## src/rtl/arith_pkg.sv

```systemverilog
// Shared definitions for the arithmetic block set.
// Holds the sequencing state encoding, the default operand width and a
// helper that sizes iteration counters.
package arith_pkg;

  typedef enum logic [1:0] {
    IDLE   = 2'd0,
    RUN    = 2'd1,
    FINISH = 2'd2
  } state_t;

  localparam int DEF_WIDTH = 6;

  // Counter must be able to hold the value WIDTH.
  function automatic int cnt_width(input int w);
    return $clog2(w + 1);
  endfunction

endpackage

```

## src/rtl/addsub_unit.sv

```systemverilog
// Generic combinational adder/subtractor.
// Ports:
//   i_a, i_b : operands (WIDTH bits)
//   i_sub    : mode, 1 = i_a - i_b, 0 = i_a + i_b
//   o_y      : result, modulo 2**WIDTH
module addsub_unit #(
  parameter int WIDTH = 7
) (
  input  logic [WIDTH-1:0] i_a,
  input  logic [WIDTH-1:0] i_b,
  input  logic             i_sub,
  output logic [WIDTH-1:0] o_y
);

  logic [WIDTH-1:0] w_b_inv;

  // Two's-complement subtract: invert b and inject the carry-in.
  assign w_b_inv = i_b ^ {WIDTH{i_sub}};
  assign o_y     = i_a + w_b_inv + {{(WIDTH-1){1'b0}}, i_sub};

endmodule

```

## src/rtl/restoring_divider.sv

```systemverilog
// Sequential unsigned restoring divider, one quotient bit per clock.
// Ports:
//   i_clk, i_rst_n        : clock, asynchronous active-low reset
//   i_start               : request, sampled when not busy (IDLE or FINISH)
//   i_dividend, i_divisor : operands, sampled with i_start
//   o_busy                : iteration in progress
//   o_done                : one-cycle strobe, results valid
//   o_quotient/remainder  : results, held until the next completion
//   o_div_by_zero         : divisor was zero (quotient all ones, rem = dividend)
module restoring_divider
  import arith_pkg::*;
#(
  parameter int WIDTH = DEF_WIDTH
) (
  input  logic             i_clk,
  input  logic             i_rst_n,
  input  logic             i_start,
  input  logic [WIDTH-1:0] i_dividend,
  input  logic [WIDTH-1:0] i_divisor,
  output logic             o_busy,
  output logic             o_done,
  output logic [WIDTH-1:0] o_quotient,
  output logic [WIDTH-1:0] o_remainder,
  output logic             o_div_by_zero
);

  localparam int CW = cnt_width(WIDTH);

  state_t           r_state;
  logic [WIDTH-1:0] r_rem;   // partial remainder, always < divisor between steps
  logic [WIDTH-1:0] r_quo;   // dividend bits shift out the top, quotient bits in the bottom
  logic [WIDTH-1:0] r_div;
  logic [CW-1:0]    r_cnt;

  logic [WIDTH:0]   w_shift_rem;
  logic [WIDTH:0]   w_trial;
  logic [WIDTH-1:0] w_rem_nxt;
  logic [WIDTH-1:0] w_quo_nxt;
  logic             w_last;

  // Shifted remainder needs WIDTH+1 bits; the trial's MSB is then the borrow.
  assign w_shift_rem = {r_rem, r_quo[WIDTH-1]};

  addsub_unit #(.WIDTH(WIDTH + 1)) u_addsub (
    .i_a   (w_shift_rem),
    .i_b   ({1'b0, r_div}),
    .i_sub (1'b1),
    .o_y   (w_trial)
  );

  always_comb begin
    w_rem_nxt = w_trial[WIDTH] ? w_shift_rem[WIDTH-1:0] : w_trial[WIDTH-1:0];
    w_quo_nxt = {r_quo[WIDTH-2:0], ~w_trial[WIDTH]};
    w_last    = (r_cnt == CW'(WIDTH - 1));
  end

  always_ff @(posedge i_clk or negedge i_rst_n) begin
    if (!i_rst_n) begin
      r_state       <= IDLE;
      r_rem         <= '0;
      r_quo         <= '0;
      r_div         <= '0;
      r_cnt         <= '0;
      o_busy        <= 1'b0;
      o_done        <= 1'b0;
      o_quotient    <= '0;
      o_remainder   <= '0;
      o_div_by_zero <= 1'b0;
    end else begin
      case (r_state)
        IDLE, FINISH: begin
          o_done <= 1'b0;
          if (i_start) begin
            r_quo <= i_dividend;
            r_div <= i_divisor;
            r_rem <= '0;
            r_cnt <= '0;
            if (i_divisor == '0) begin
              // Zero divisor completes immediately without iterating.
              o_quotient    <= '1;
              o_remainder   <= i_dividend;
              o_div_by_zero <= 1'b1;
              o_done        <= 1'b1;
              r_state       <= FINISH;
            end else begin
              o_busy  <= 1'b1;
              r_state <= RUN;
            end
          end else begin
            r_state <= IDLE;
          end
        end
        RUN: begin
          r_rem <= w_rem_nxt;
          r_quo <= w_quo_nxt;
          r_cnt <= r_cnt + 1'b1;
          if (w_last) begin
            o_quotient    <= w_quo_nxt;
            o_remainder   <= w_rem_nxt;
            o_div_by_zero <= 1'b0;
            o_done        <= 1'b1;
            o_busy        <= 1'b0;
            r_state       <= FINISH;
          end
        end
        default: begin
          o_busy  <= 1'b0;
          o_done  <= 1'b0;
          r_state <= IDLE;
        end
      endcase
    end
  end

endmodule
```

## config.mk

```make
export PLATFORM = ihp-sg13g2
export DESIGN_NAME = restoring_divider
export DESIGN_NICKNAME = d
export VERILOG_FILES = /design/src/rtl/arith_pkg.sv /design/src/rtl/addsub_unit.sv /design/src/rtl/restoring_divider.sv
export SDC_FILE = /design/constraint.sdc
export NUM_CORES = 1
export LEC_CHECK = 0
export BUFFER_PORTS_ARGS = -buffer_cell sg13g2_buf_2
export CORE_AREA = 30 30 140 154
export CTS_CLUSTER_SIZE = 6
export DETAILED_ROUTE_END_ITERATION = 10
export DIE_AREA = 0 0 170 184
export PLACE_DENSITY = 0.58
export SETUP_SLACK_MARGIN = 0.05
export SLEW_MARGIN = 15
export SYNTH_ARGS = -nofsm -noshare
export SYNTH_HDL_FRONTEND = slang
export SYNTH_HIERARCHICAL = 1
export SYNTH_SLANG_ARGS = --single-unit
```

## constraint.sdc

```tcl
create_clock -name i_clk -period 2.8 [get_ports i_clk]
set_clock_uncertainty 0.2 [all_clocks]
set_input_delay 0.14 -clock i_clk [delete_from_list [all_inputs] [get_ports i_clk]]
set_output_delay 0.14 -clock i_clk [all_outputs]
set_load 0.02 [all_outputs]
```

## ihp-sg13g2_excerpts/config.mk

```make
# Some lines of ihp-sg13g2/config.mk
# A value set with ?= is a default, which the design's own settings replace.
export DONT_USE_CELLS += \
sg13g2_lgcp_1 \
sg13g2_sighold \
sg13g2_slgcp_1 \
sg13g2_dfrbp_2
export CORE_MARGIN ?= 17.5
export PLACE_DENSITY ?= 0.65
export MIN_ROUTING_LAYER    ?= Metal2
export MAX_ROUTING_LAYER    ?= Metal5
```

## ihp-sg13g2_excerpts/tech.lef

```lef
# Some lines of ihp-sg13g2/lef/sg13g2_tech.lef
LAYER Metal2
  TYPE ROUTING ;
  DIRECTION VERTICAL ;
  PITCH 0.48 ;
  WIDTH 0.20 ;
END Metal2
LAYER Metal3
  TYPE ROUTING ;
  DIRECTION HORIZONTAL ;
  PITCH 0.42 ;
  WIDTH 0.20 ;
END Metal3
LAYER Metal4
  TYPE ROUTING ;
  DIRECTION VERTICAL ;
  PITCH 0.48 ;
  WIDTH 0.20 ;
END Metal4
LAYER Metal5
  TYPE ROUTING ;
  DIRECTION HORIZONTAL ;
  PITCH 0.42 ;
  WIDTH 0.20 ;
END Metal5
# Some lines of ihp-sg13g2/lef/sg13g2_stdcell.lef
SITE CoreSite
  CLASS CORE ;
  SIZE 0.48 BY 3.78 ;
END CoreSite
```

## ihp-sg13g2_excerpts/setRC.tcl

```tcl
# Some lines of ihp-sg13g2/setRC.tcl
# kohm/um and pF/um, for estimates until the routed wires are extracted.
set_layer_rc -layer Metal2 -resistance 2.53519E-03 -capacitance 1.69121E-04
set_layer_rc -layer Metal3 -resistance 1.54329E-03 -capacitance 1.82832E-04
set_layer_rc -layer Metal4 -resistance 6.31424E-04 -capacitance 1.66454E-04
set_layer_rc -layer Metal5 -resistance 6.84051E-04 -capacitance 8.57431E-05
set_wire_rc -signal -resistance 2.07259E-03 -capacitance 1.73072E-04
set_wire_rc -clock -resistance 2.48603E-03 -capacitance 1.44812E-04
```

## ihp-sg13g2_excerpts/cells.lib

```liberty
/* Parts of the Liberty data used for synthesis and timing (excerpt, values as in the source).
   Cells: for some kinds of gate, the type with the most total area after synthesis (run 1). Some
   cells of the worst setup path after layout (run 1) are included. Some of that path's arcs have
   their delay table, with only the index points near the path's slews and loads. Of an arc's
   conditions, only those that set its delay on the path are kept. Everything else is left out. */
/* ihp-sg13g2/lib/sg13g2_stdcell_typ_1p20V_25C.lib */
library (sg13g2_stdcell_typ_1p20V_25C) {
  delay_model : table_lookup;
  capacitive_load_unit (1,pf);
  leakage_power_unit : "1pW";
  time_unit : "1ns";
  voltage_unit : "1V";
  nom_temperature : 25;
  nom_voltage : 1.2;
  operating_conditions (sg13g2_stdcell_typ_1p20V_25C) {
    process : 1;
    temperature : 25;
    voltage : 1.2;
  }
  lu_table_template (TIMING_DELAY_7x7ds1) {
    variable_1 : input_net_transition;
    variable_2 : total_output_net_capacitance;
  }
  cell (sg13g2_a22oi_1) {
    area : 10.8486;
    cell_leakage_power : 138.865;
    pin (Y) {
      direction : "output";
      function : "!((A1*A2)+(B1*B2))";
      max_capacitance : 0.3;
    }
    pin (A1) {
      direction : "input";
      capacitance : 0.00310361;
      rise_capacitance : 0.00308057;
      fall_capacitance : 0.00312665;
    }
    pin (A2) {
      direction : "input";
      capacitance : 0.00309569;
      rise_capacitance : 0.00314706;
      fall_capacitance : 0.00304433;
    }
    pin (B1) {
      direction : "input";
      capacitance : 0.00303787;
      rise_capacitance : 0.00317505;
      fall_capacitance : 0.0029007;
    }
    pin (B2) {
      direction : "input";
      capacitance : 0.00301539;
      rise_capacitance : 0.00307879;
      fall_capacitance : 0.002952;
    }
  }
  cell (sg13g2_dfrbpq_1) {
    area : 48.9888;
    cell_leakage_power : 510.516;
    pin (Q) {
      direction : "output";
      function : "IQ";
      max_capacitance : 0.3;
      timing () {
        related_pin : "CLK";
        timing_sense : non_unate;
        timing_type : rising_edge;
        cell_rise (TIMING_DELAY_7x7ds1) {
          index_1 ("0.0186, 0.0966");
          index_2 ("0.0234, 0.039");
          values ( \
            "0.221556, 0.264872", \
            "0.259702, 0.303134" \
          );
        }
      }
    }
    pin (CLK) {
      direction : "input";
      capacitance : 0.00276968;
      rise_capacitance : 0.00296935;
      fall_capacitance : 0.00253673;
    }
    pin (D) {
      direction : "input";
      capacitance : 0.00141962;
      rise_capacitance : 0.00140953;
      fall_capacitance : 0.00142972;
    }
    pin (RESET_B) {
      direction : "input";
      capacitance : 0.00508666;
      rise_capacitance : 0.00509659;
      fall_capacitance : 0.00507838;
    }
    ff (IQ,IQN) {
      clear : "RESET_B'";
      clocked_on : "CLK";
      next_state : "D";
    }
  }
  cell (sg13g2_mux2_1) {
    area : 18.144;
    cell_leakage_power : 246.339;
    pin (X) {
      direction : "output";
      function : "(!S*A0)+(S*A1)";
      max_capacitance : 0.3;
      timing () {
        related_pin : "A1";
        timing_sense : positive_unate;
        timing_type : combinational;
        cell_fall (TIMING_DELAY_7x7ds1) {
          index_1 ("0.0186, 0.0966");
          index_2 ("0.001, 0.0234");
          values ( \
            "0.0969935, 0.171768", \
            "0.128675, 0.204437" \
          );
        }
      }
    }
    pin (A0) {
      direction : "input";
      capacitance : 0.00278055;
      rise_capacitance : 0.00282301;
      fall_capacitance : 0.00273808;
    }
    pin (A1) {
      direction : "input";
      capacitance : 0.00288461;
      rise_capacitance : 0.0029269;
      fall_capacitance : 0.00284232;
    }
    pin (S) {
      direction : "input";
      capacitance : 0.00505031;
      rise_capacitance : 0.00509659;
      fall_capacitance : 0.00500403;
    }
  }
  cell (sg13g2_nor3_2) {
    area : 16.3296;
    pin (Y) {
      direction : "output";
      function : "!(A+B+C)";
      max_capacitance : 0.6;
      timing () {
        related_pin : "C";
        timing_sense : negative_unate;
        timing_type : combinational;
        cell_rise (TIMING_DELAY_7x7ds1) {
          index_1 ("0.0186, 0.0966");
          index_2 ("0.001, 0.0468");
          values ( \
            "0.0462979, 0.253526", \
            "0.0695274, 0.282839" \
          );
        }
      }
    }
    pin (A) {
      direction : "input";
      capacitance : 0.00575969;
      rise_capacitance : 0.00569391;
      fall_capacitance : 0.00582547;
    }
    pin (B) {
      direction : "input";
      capacitance : 0.0057518;
      rise_capacitance : 0.00575015;
      fall_capacitance : 0.00575344;
    }
    pin (C) {
      direction : "input";
      capacitance : 0.00557185;
      rise_capacitance : 0.00574315;
      fall_capacitance : 0.00540054;
    }
  }
  cell (sg13g2_o21ai_1) {
    area : 9.072;
    cell_leakage_power : 126.64;
    pin (Y) {
      direction : "output";
      function : "!((A1+A2)*B1)";
      max_capacitance : 0.3;
      timing () {
        related_pin : "B1";
        timing_sense : negative_unate;
        timing_type : combinational;
        when : "(!A1 * A2)";
        cell_rise (TIMING_DELAY_7x7ds1) {
          index_1 ("0.0186, 0.0966, 0.174");
          index_2 ("0.001, 0.0234, 0.039");
          values ( \
            "0.0262113, 0.103863, 0.156151", \
            "0.049992, 0.147256, 0.200681", \
            "0.0625123, 0.18345, 0.241251" \
          );
        }
      }
    }
    pin (A1) {
      direction : "input";
      capacitance : 0.00337155;
      rise_capacitance : 0.00346418;
      fall_capacitance : 0.00327892;
    }
    pin (A2) {
      direction : "input";
      capacitance : 0.0033406;
      rise_capacitance : 0.00352754;
      fall_capacitance : 0.00315366;
    }
    pin (B1) {
      direction : "input";
      capacitance : 0.00320963;
      rise_capacitance : 0.00329962;
      fall_capacitance : 0.00311964;
    }
  }
  cell (sg13g2_xnor2_1) {
    area : 14.5152;
    pin (Y) {
      direction : "output";
      function : "!(A^B)";
      max_capacitance : 0.3;
      timing () {
        related_pin : "A";
        timing_sense : non_unate;
        timing_type : combinational;
        cell_rise (TIMING_DELAY_7x7ds1) {
          index_1 ("0.0966, 0.174, 0.3294");
          index_2 ("0.0234, 0.039, 0.0648");
          values ( \
            "0.218583, 0.308879, 0.457737", \
            "0.246367, 0.337443, 0.486359", \
            "0.295512, 0.392438, 0.544284" \
          );
        }
      }
    }
    pin (A) {
      direction : "input";
      capacitance : 0.00562179;
      rise_capacitance : 0.00565498;
      fall_capacitance : 0.0055886;
    }
    pin (B) {
      direction : "input";
      capacitance : 0.00508831;
      rise_capacitance : 0.00510961;
      fall_capacitance : 0.00506701;
    }
  }
}
```

## Cells and area after synthesis (run 1), for the excerpt's cell types

Cells by type:

| library cell | count | total area (µm²) |
|---|---|---|
| dfrbpq_1 | 37 | 1812.6 |
| mux2_1 | 26 | 471.7 |
| o21ai_1 | 17 | 154.2 |
| a22oi_1 | 14 | 151.9 |
| xnor2_1 | 10 | 145.2 |
| nor3_2 | 3 | 49.0 |
| other types (27) | 117 | 1132.2 |
| all cells | 224 | 3916.8 |

## Slew, load and delay along the final worst setup path (run 1)

With extracted wires. A load is pins plus wire; the timer also models wire resistance, so a delay can differ from the table's value at that load.

- Path type: reg2reg
- Launch clock arrival: 0.2286 ns

Arcs:

| library cell | arc | edge in and out | wire delay to the input (ns) | input transition (ns) | fanout | output load (pF) | cell delay (ns) | output arrival (ns) |
|---|---|---|---|---|---|---|---|---|
| dfrbpq_1 | CLK to Q | rise to rise | 0.0000 | 0.0424 | 8 | 0.0387 | 0.2753 | 0.5039 |
| nand2b_1 | A_N to Y | rise to rise | 0.0001 | 0.1619 | 2 | 0.0075 | 0.1224 | 0.6264 |
| and3_1 | B to X | rise to rise | 0.0000 | 0.0616 | 1 | 0.0045 | 0.1278 | 0.7542 |
| o21ai_1 | A1 to Y | rise to fall | 0.0000 | 0.0372 | 1 | 0.0076 | 0.0815 | 0.8357 |
| nor3_2 | C to Y | fall to rise | 0.0001 | 0.0632 | 3 | 0.0139 | 0.1188 | 0.9546 |
| mux2_1 | S to X | rise to fall | 0.0001 | 0.1226 | 1 | 0.0041 | 0.1883 | 1.1430 |
| o21ai_1 | B1 to Y | fall to rise | 0.0000 | 0.0383 | 1 | 0.0065 | 0.0525 | 1.1956 |
| xnor2_1 | A to Y | rise to rise | 0.0000 | 0.1018 | 8 | 0.0526 | 0.3886 | 1.5842 |
| mux2_1 | S to X | rise to fall | 0.0011 | 0.4493 | 2 | 0.0080 | 0.2615 | 1.8468 |
| mux2_1 | A1 to X | fall to fall | 0.0000 | 0.0496 | 1 | 0.0036 | 0.1182 | 1.9651 |
| mux2_2 | A0 to X | fall to fall | 0.0000 | 0.0369 | 1 | 0.0056 | 0.1339 | 2.0990 |

- Arrival time: 2.0991 ns
- Data required time: 2.7192 ns
- Setup slack: 0.6202 ns

==> flow_metrics.py, run 1 <==
metrics = {
    "sta": {
        "rsz0062_at_grt": "no",
        "period_share_pct": 77.9,
        "relSlewSlack_pct": 82.1,
        "setup_ws_ns": 0.620,
        "drv_slew": 0,
        "min_period_ns": 2.18,
        "setup_viol": 0,
        "worst_pin_slew_ns": 0.449,
        "finalHoldViolCount": 0,
        "fin_tns_setup_ns": 0,
        "fmax_mhz": 459,
        "fanout_violations": 0,
        "whs_ns": 0.0111,
    },
    "layout": {
        "drive_gt1_share_pct": 17.9,
        "seqCellArea_um2": 1810,
        "final_cell_area_um2": 4470,
        "fin_nets": 294,
        "multi_input_area_um2": 1820,
        "nFillCells": 875,
        "syn_to_final_growth_pct": 14.2,
        "antenna_cells": 0,
        "final_util_pct": 33.8,
        "instances_no_fill": 280,
    },
    "grt": {
        "grt_pass1_wl_mm": 11.5,
        "antenna_found_initial": 0,
        "grt.total_usage_pct": 3.34,
        "grt_max_degree": 17,
        "grt_pass1_vias": 1780,
        "grt_overflow": 0,
    },
    "critical_path": {
        "path_depth": 10,
        "r2r_cells": 10,
        "reg2reg_to": "o_remainder[1]$_DFFE_PN0P_",
        "cp_common_cell": "mux2_1",
        "cp-start-kind": "flip-flop",
        "path_delay_family": "multiplexers",
        "path_buf_inv": 0,
        "endpoint_kind": "flip-flop",
        "cp.required_ns": 2.72,
        "crit_path_top_delay_cell": "xnor2_1",
        "critPathLaunch": "r_div[3]$_DFFE_PN0P_",
        "rrSetupSlack_ns": 0.62,
        "r2r-start": "r_div[3]$_DFFE_PN0P_",
        "cpPeakStageDelay_ns": 0.39,
        "arrival_ns": 2.10,
        "crit_type": "reg2reg",
        "path_cells": "nand2b_1 > and3_1 > o21ai_1 > nor3_2 > mux2_1 > o21ai_1 > xnor2_1 > mux2_1 > mux2_1 > mux2_2",
        "crit_end": "o_remainder[1]$_DFFE_PN0P_",
        "critPathMaxFanout": 8,
    },
    "floorplanning": {
        "num_rows": 32,
        "start_util_pct": 29.6,
        "die_y_um": 184,
        "io_pins": 30,
        "die-area_um2": 31300,
        "taps": 0,
        "die_width_um": 170,
        "core_um2": 13200,
    },
    "yosys": {
        "synth_common_cells": "dfrbpq_1, mux2_1, inv_1",
        "synth.area.top_cells": "dfrbpq_1, mux2_1, o21ai_1",
        "syn_avg_cell_area_um2": 17.5,
        "synthFlopType": "dfrbpq_1",
        "synth_area_um2": 3920,
        "synth_cells": 224,
        "synth_top_cell_by_area": "dfrbpq_1",
        "synth-seq-cells": 37,
        "yosys_warnings": 4,
        "synth_most_common_cell": "dfrbpq_1",
        "netlist.area_leader.share_pct": 46.3,
        "netlist-cell-type-count": 33,
        "ys_seq_area_share_pct": 46.3,
        "syn-num-nets": 239,
    },
    "power_and_ir_drop": {
        "total_power_mw": 2.62,
        "p_clk_share_pct": 9.6,
        "p_sw_share_pct": 31.6,
        "power_switching_uw": 830,
        "pwr-share-comb_pct": 44.7,
        "p_leak_nw": 567,
        "pwr_density_cell_nw_per_um2": 586,
        "pwr-share-seq_pct": 45.6,
        "power.internal_mw": 1.79,
        "irDropWorstVdd_uv": 3490,
    },
    "min_path": {
        "hp-start": "i_start",
        "hp-class": "in2reg",
    },
    "place": {
        "portBuffers": 29,
        "placed_cell_area_um2": 4130,
        "place_congestion": 0.470,
        "place_inst": 256,
        "hpwl_mm": 5.69,
        "preCtsSetupSlack_ns": 0.623,
    },
    "clock_tree": {
        "clock_path_buffers": 2,
        "clkTransAtPathRegs_ns": 0.05,
        "cts_buffers": 9,
        "htreeDepth": 3,
        "root_buffer": "buf_4",
        "cts_tree": "done",
        "cts.sinks": 37,
        "clkLatencyLatePin_ns": 0.23,
        "ctsResizeCount": 0,
    },
    "route": {
        "drc": 0,
        "drtIter0Drc": 56,
        "dr.pass1.iters": 4,
        "wire_per_inst_um": 26.4,
        "viasPerCell": 6.00,
        "drt_wl_total_mm": 7.38,
        "vias": 1679,
        "antenna_left": 0,
    },
    "flow_run": {
        "maxCapViolations": 0,
    },
    "run_status": {
        "outcome": "complete, no violations",
    },
}
timing repair:
action / CTS / global route
endpoints found under the setup margin: 0 / 0
hold buffers: 12 / 0
endpoints found under the hold margin: 20 / 0
setup buffers: 0 / 0
registers in the layout (all words and copies together) (netlist names):
signal         flops
o_done             1
o_busy             1
r_rem              6
r_quo              6
o_quotient         6
r_state            1
o_div_by_zero      1
r_div              6
o_remainder        6
r_cnt              3
cell type report:
type                            instances  share of cell area [%]
Multi-Input combinational cell        152                    40.7
Clock buffer                            9                    2.92
Sequential cell                        37                    40.5
Clock inverter                          3                   0.365
Timing Repair Buffer                   54                    12.4
Inverter                               23                    2.80
Tie cell                                2                   0.324
worst min path at each step:
stage	end	cells after the start	slack, ns
final	r_state[0]$_DFFE_PN0P_	3	0.01
after CTS	r_state[0]$_DFFE_PN0P_	3	0.01
after floorplan	o_busy$_DFFE_PN0P_	0	0.04
after global placement	o_quotient[4]$_DFFE_PN0P_	2	0.08
after detailed placement	o_quotient[4]$_DFFE_PN0P_	2	0.08
after global routing	o_remainder[5]$_DFFE_PN0P_	3	0.02
tightest hold or removal path, cell delays in order:
cell and delay, ns:
buf_2 0.06, nand2b_1 0.12, o21ai_1 0.09
power by group through the flow:
stage	clock [mW]	sequential [mW]	combinational [mW]
after floorplan	0	1.22	0.900
after CTS	0.259	1.20	1.18
after detailed placement	0	1.21	1.16
after global routing	0.281	1.22	1.29
after global placement	0	1.20	1.16
final	0.253	1.20	1.17
cells by family (layout without fill, tap and decap cells):
logic type      count (synthesis)  in the layout  synth area share, %
mux                            30             30                 14.1
xor+xnor                       18             18                 6.67
flops                          37             37                 46.3
other cells                     2              2                0.371
compound gates                 45             45                 11.8
buf+inv                        33             89                 6.86
simple gates                   59             59                 13.9
layer usage:
metal	up-vias	routed length, um	global-route usage (%)
Metal1	900	-	-
Metal5	-	0	0
Metal2	755	4300	8.66
Metal4	0	63	0
Metal3	24	3020	5.09
layout by cell type (no fill, tap or decap):
cell / count
a21o_1: 2
a21oi_1: 8
a21oi_2: 1
a221oi_1: 3
a22oi_1: 14
and3_1: 1
buf_1: 13
buf_2: 29
buf_4: 9
dfrbpq_1: 37
dlygate4sd3_1: 12
inv_1: 26
mux2_1: 26
mux2_2: 4
nand2_1: 14
nand2b_1: 9
nand3_1: 2
nand3b_1: 1
nand4_1: 1
nor2_1: 7
nor2_2: 1
nor2b_1: 7
nor3_1: 3
nor3_2: 3
nor4_1: 1
o21ai_1: 17
or2_1: 5
or2_2: 2
or3_2: 1
or4_1: 1
tiehi: 1
tielo: 1
xnor2_1: 10
xor2_1: 8
Note: power is estimated with default switching activity, not from simulation.
==> run 2: changes to the inputs <==
Settings changed: PLACE_DENSITY 0.58 to 0.59.
Clock period 2.8 ns to 2 ns, I/O delays scaled along.
==> run 2 against run 1 <==
Non-clock buffer count increased by 12. Highest routed layer unchanged. Clock-buffer cell count unchanged. Critical path type unchanged. Clock power increased by 36%. Setup slack got worse by 0.47 ns. Maximum frequency increased by 18%. Largest cell class unchanged.
==> flow_metrics.py, run 2 (synthesis gave the netlist of run 1 again) <==
metrics = {
    "route": {
        "viasPerCell": 5.84,
        "drc": 0,
        "dr.pass1.iters": 4,
        "vias": 1705,
        "wire_per_inst_um": 25.5,
        "drt_wl_total_mm": 7.45,
        "drtIter0Drc": 74,
        "antenna_left": 0,
    },
    "critical_path": {
        "endpoint_kind": "flip-flop",
        "crit_path_top_delay_cell": "dfrbpq_1",
        "arrival_ns": 1.76,
        "critPathMaxFanout": 8,
        "crit_type": "reg2reg",
        "path_buf_inv": 1,
        "path_cells": "nand2b_1 > a21oi_1 > nor4_2 > nor3_2 > mux2_1 > o21ai_1 > xnor2_1 > buf_8 > mux2_1 > mux2_1 > mux2_2",
        "cp_common_cell": "mux2_1",
        "cpPeakStageDelay_ns": 0.21,
        "path_delay_family": "multiplexers",
        "cp-start-kind": "flip-flop",
        "cp.required_ns": 1.91,
    },
    "sta": {
        "drv_slew": 0,
        "worst_pin_slew_ns": 0.338,
        "finalHoldViolCount": 0,
        "rsz0062_at_grt": "no",
        "fin_tns_setup_ns": 0,
        "fmax_mhz": 541,
        "fanout_violations": 0,
        "min_period_ns": 1.85,
        "period_share_pct": 92.5,
        "relSlewSlack_pct": 86.5,
        "setup_viol": 0,
    },
    "clock_tree": {
        "htreeDepth": 3,
        "cts_buffers": 9,
        "clkLatencyLatePin_ns": 0.23,
        "clock_path_buffers": 2,
        "cts_tree": "done",
        "root_buffer": "buf_4",
        "clkTransAtPathRegs_ns": 0.04,
        "cts.sinks": 37,
    },
    "floorplanning": {
        "taps": 0,
        "core_um2": 13200,
        "die-area_um2": 31300,
        "die_y_um": 184,
        "io_pins": 30,
        "num_rows": 32,
        "die_width_um": 170,
        "start_util_pct": 29.6,
    },
    "layout": {
        "syn_to_final_growth_pct": 17.6,
        "fin_nets": 306,
        "layout_commonest_cell": "dfrbpq_1",
        "antenna_cells": 0,
        "nFillCells": 877,
        "layout_common_cells": "dfrbpq_1, buf_2, inv_1, mux2_1, buf_1",
        "drive_gt1_share_pct": 18.2,
    },
    "place": {
        "place_congestion": 0.486,
        "hpwl_mm": 5.83,
        "portBuffers": 29,
    },
    "run_status": {
        "outcome": "complete, no violations",
    },
    "grt": {
        "grt_pass1_wl_mm": 12.0,
        "grt.total_usage_pct": 3.42,
        "antenna_found_initial": 0,
        "grt_overflow": 0,
        "grt_max_degree": 17,
        "grt_pass1_vias": 1868,
    },
    "power_and_ir_drop": {
        "total_power_mw": 3.77,
        "irDropWorstVdd_uv": 5470,
        "p_leak_nw": 558,
        "pwr_density_cell_nw_per_um2": 818,
    },
    "min_path": {
        "hp-class": "reg2reg",
    },
    "flow_run": {
        "maxCapViolations": 0,
    },
}
run 2: cell types whose count changed in the layout (fill, tap and decap cells not counted):
| cell | before | now |
|---|---|---|
| buf_1 | 13 | 22 |
| buf_8 | 0 | 1 |
| dfrbpq_1 | 37 | 36 |
| dfrbpq_2 | 0 | 1 |
| dlygate4sd3_1 | 12 | 14 |
| nor4_1 | 1 | 0 |
| nor4_2 | 0 | 1 |
run 2: final cells by class:
| class | count | area, um2 | share of cell area (%) |
|---|---|---|---|
| tie cells | 2 | 14.5 | 0.315 |
| clock inverters | 3 | 16.3 | 0.354 |
| flip-flops and latches | 37 | 1810 | 39.4 |
| clock buffers | 9 | 131 | 2.83 |
| multi-input cells | 152 | 1830 | 39.8 |
| inverters | 23 | 125 | 2.72 |
| repair buffers | 66 | 675 | 14.6 |
run 2: final timing paths:
check | startpoint | endpoint | slack [ns] | depth (start not counted)
max | r_rem[0]$_DFFE_PN0P_ | o_remainder[2]$_DFFE_PN0P_ | 0.15 | 11
min | o_quotient[5]$_DFFE_PN0P_ | o_quotient[5]$_DFFE_PN0P_ | 0.09 | 2
max reg2reg | r_rem[0]$_DFFE_PN0P_ | o_remainder[2]$_DFFE_PN0P_ | 0.15 | 11
min reg2reg | o_quotient[5]$_DFFE_PN0P_ | o_quotient[5]$_DFFE_PN0P_ | 0.09 | 2
max in group asynchronous | i_rst_n | r_rem[5]$_DFFE_PN0P_ | 0.84 | 4
min in group asynchronous | i_rst_n | r_cnt[0]$_DFFE_PN0P_ | 0.28 | 2
run 2: repair_timing:
action                     4_1_cts  5_1_grt
hold buffers                    14        0
resized for setup                0        4
setup endpoints to repair        0        6
setup buffers                    0        1
hold endpoints to repair        27        0
run 2: routing by layer:
metal	routed length (um)	global-route usage, %	up-vias	share of wire (%)
Metal3	3250	5.55	18	44
Metal5	0	0	-	0
Metal2	4100	8.45	762	55
Metal1	-	-	925	-
Metal4	102	0	0	1.4
run 2: through the flow:
stage	instances	hold slack (ns)	setup WS, ns	util (%)	instance area, um2
floorplan	224	-0.00299	0.111	-	3920
global placement	265	0.0760	0.125	31.7	4200
CTS	291	0.0893	0.0696	34.6	4570
global route	292	0.103	0.0502	34.8	4610
detailed placement	265	0.0766	0.0848	31.7	4200
finish	292	0.0879	0.150	34.8	4610
run 2: power breakdown:
| part | switching (mW) | internal (mW) |
|---|---|---|
| combinational | 0.863 | 0.944 |
| clock | 0.175 | 0.169 |
| sequential | 0.137 | 1.48 |
run 2: tightest hold or removal path, stage by stage (launching register included):
cell and delay [ns]:
dfrbpq_1 0.18, inv_1 0.03, a22oi_1 0.04
==> run 3: changes to the inputs <==
Settings changed: CORE_AREA 30 30 140 154 to 30 30 146 149, DIE_AREA 0 0 170 184 to 0 0 176 179.
==> run 3 against run 2 <==
Cell count up 0.68%. Combinational power about the same. Global-route usage up 0.064 points.
==> flow_metrics.py, run 3 (synthesis gave the netlist of run 1 again) <==
metrics = {
    "run_status": {
        "outcome": "complete, no violations",
    },
    "floorplanning": {
        "start_util_pct": 28.9,
        "die_width_um": 176,
        "die_y_um": 179,
        "die-area_um2": 31500,
        "core_um2": 13600,
        "taps": 0,
        "num_rows": 31,
        "io_pins": 30,
    },
    "clock_tree": {
        "cts.sinks": 37,
        "clkLatencyLatePin_ns": 0.23,
        "htreeDepth": 3,
        "cts_tree": "done",
        "root_buffer": "buf_4",
        "clock_path_buffers": 2,
        "clkTransAtPathRegs_ns": 0.04,
        "cts_buffers": 9,
    },
    "sta": {
        "fanout_violations": 0,
        "fin_tns_setup_ns": 0,
        "period_share_pct": 93.4,
        "min_period_ns": 1.87,
        "drv_slew": 0,
        "relSlewSlack_pct": 87.4,
        "whs_ns": 0.0870,
        "finalHoldViolCount": 0,
        "fmax_mhz": 535,
        "worst_pin_slew_ns": 0.316,
        "setup_viol": 0,
        "rsz0062_at_grt": "no",
    },
    "route": {
        "vias": 1728,
        "drtIter0Drc": 71,
        "wire_per_inst_um": 26.4,
        "wl_metal3_mm": 3.21,
        "antenna_left": 0,
        "viasPerCell": 5.88,
        "drt_wl_total_mm": 7.77,
        "dr_wl_metal4_um": 187,
        "drc": 0,
        "dr.pass1.iters": 4,
        "drt-metal2-wl_mm": 4.37,
    },
    "min_path": {
        "hp-class": "reg2reg",
        "hp-start": "o_quotient[1]$_DFFE_PN0P_",
    },
    "layout": {
        "nFillCells": 900,
        "syn_to_final_growth_pct": 18.6,
        "drive_gt1_share_pct": 20.1,
        "fin_nets": 308,
        "antenna_cells": 0,
        "final_util_pct": 34.3,
        "layout_common_cells": "dfrbpq_1, buf_2, inv_1, mux2_1, buf_1",
        "layout_commonest_cell": "dfrbpq_1",
    },
    "grt": {
        "grt_max_degree": 17,
        "grt_overflow": 0,
        "grt_pass1_vias": 1754,
        "grt.total_usage_pct": 3.49,
        "grt_pass1_wl_mm": 11.9,
        "antenna_found_initial": 0,
    },
    "critical_path": {
        "arrival_ns": 1.78,
        "cpPeakStageDelay_ns": 0.19,
        "cp_common_cell": "mux2_1",
        "cp-start-kind": "flip-flop",
        "cp.required_ns": 1.92,
        "path_buf_inv": 2,
        "path_cells": "xor2_1 > buf_1 > nand2_1 > o21ai_1 > nor3_2 > mux2_1 > o21ai_1 > xnor2_1 > buf_8 > mux2_1 > mux2_1 > mux2_2",
        "critPathLaunch": "r_div[2]$_DFFE_PN0P_",
        "crit_path_top_delay_cell": "dfrbpq_2",
        "crit_type": "reg2reg",
        "endpoint_kind": "flip-flop",
        "r2r-start": "r_div[2]$_DFFE_PN0P_",
        "critPathMaxFanout": 8,
        "path_delay_family": "multiplexers",
    },
    "power_and_ir_drop": {
        "p_clk_share_pct": 9.1,
        "pwr-share-comb_pct": 48.0,
        "pwr-share-seq_pct": 42.9,
        "pwr_density_cell_nw_per_um2": 825,
        "p_sw_share_pct": 31.6,
        "power.internal_mw": 2.62,
        "total_power_mw": 3.83,
        "power_switching_mw": 1.21,
        "irDropWorstVdd_uv": 7720,
        "p_leak_nw": 577,
    },
    "place": {
        "hpwl_mm": 5.91,
        "portBuffers": 29,
        "place_congestion": 0.490,
    },
    "flow_run": {
        "maxCapViolations": 0,
    },
}
[run 3: per-stage QoR]
step	instance area, um2	setup WS [ns]	instances
floorplan	3920	0.111	224
global placement	4190	0.0936	264
detailed placement	4190	0.0661	264
CTS	4570	0.0553	290
global route	4640	0.0173	294
finish	4640	0.131	294
[run 3: worst min-delay path, stage by stage (launching register included)]
cell      delay [ns]
dfrbpq_1        0.18
inv_1           0.03
a22oi_1         0.04
[run 3: path summary, 6_finish.rpt]
path	cells past startpoint	slack, ns	to
worst max-delay path	12	0.13	o_remainder[0]$_DFFE_PN0P_
worst min-delay path	2	0.09	o_quotient[1]$_DFFE_PN0P_
worst max register to register	12	0.13	o_remainder[0]$_DFFE_PN0P_
worst min register to register	2	0.09	o_quotient[1]$_DFFE_PN0P_
max in group asynchronous	4	0.87	o_quotient[0]$_DFFE_PN0P_
min in group asynchronous	2	0.27	r_cnt[1]$_DFFE_PN0P_
[run 3: metal layers]
layer / GRT usage, % / up-vias / share of wire (%)
Metal5: 0 / - / 0.039
Metal4: 0.0144 / 2 / 2.4
Metal3: 5.16 / 30 / 41
Metal2: 9.28 / 764 / 56
Metal1: - / 932 / -
[run 3: cell type report]
cell class	instances	area, um2	share of cell area (%)
inverter	23	125	2.70
sequential	37	1820	39.1
clock buffer	9	131	2.81
timing repair buffer	68	691	14.9
tie	2	14.5	0.313
clock inverter	3	16.3	0.352
multi-input combinational	152	1850	39.8
[run 3: what timing repair did]
item / CTS / global route
setup endpoints to repair: 0 / 9
hold buffers: 14 / 0
resized for setup: 0 / 9
hold endpoints to repair: 25 / 0
setup buffers: 0 / 4
[run 3: power groups by stage]
| stage | logic [mW] | clock network [mW] | registers (mW) |
|---|---|---|---|
| after CTS | 1.74 | 0.358 | 1.64 |
| after floorplan | 1.26 | 0 | 1.71 |
| after detailed placement | 1.72 | 0 | 1.65 |
| after global routing | 2.02 | 0.395 | 1.68 |
| final | 1.84 | 0.349 | 1.64 |
| after global placement | 1.70 | 0 | 1.64 |
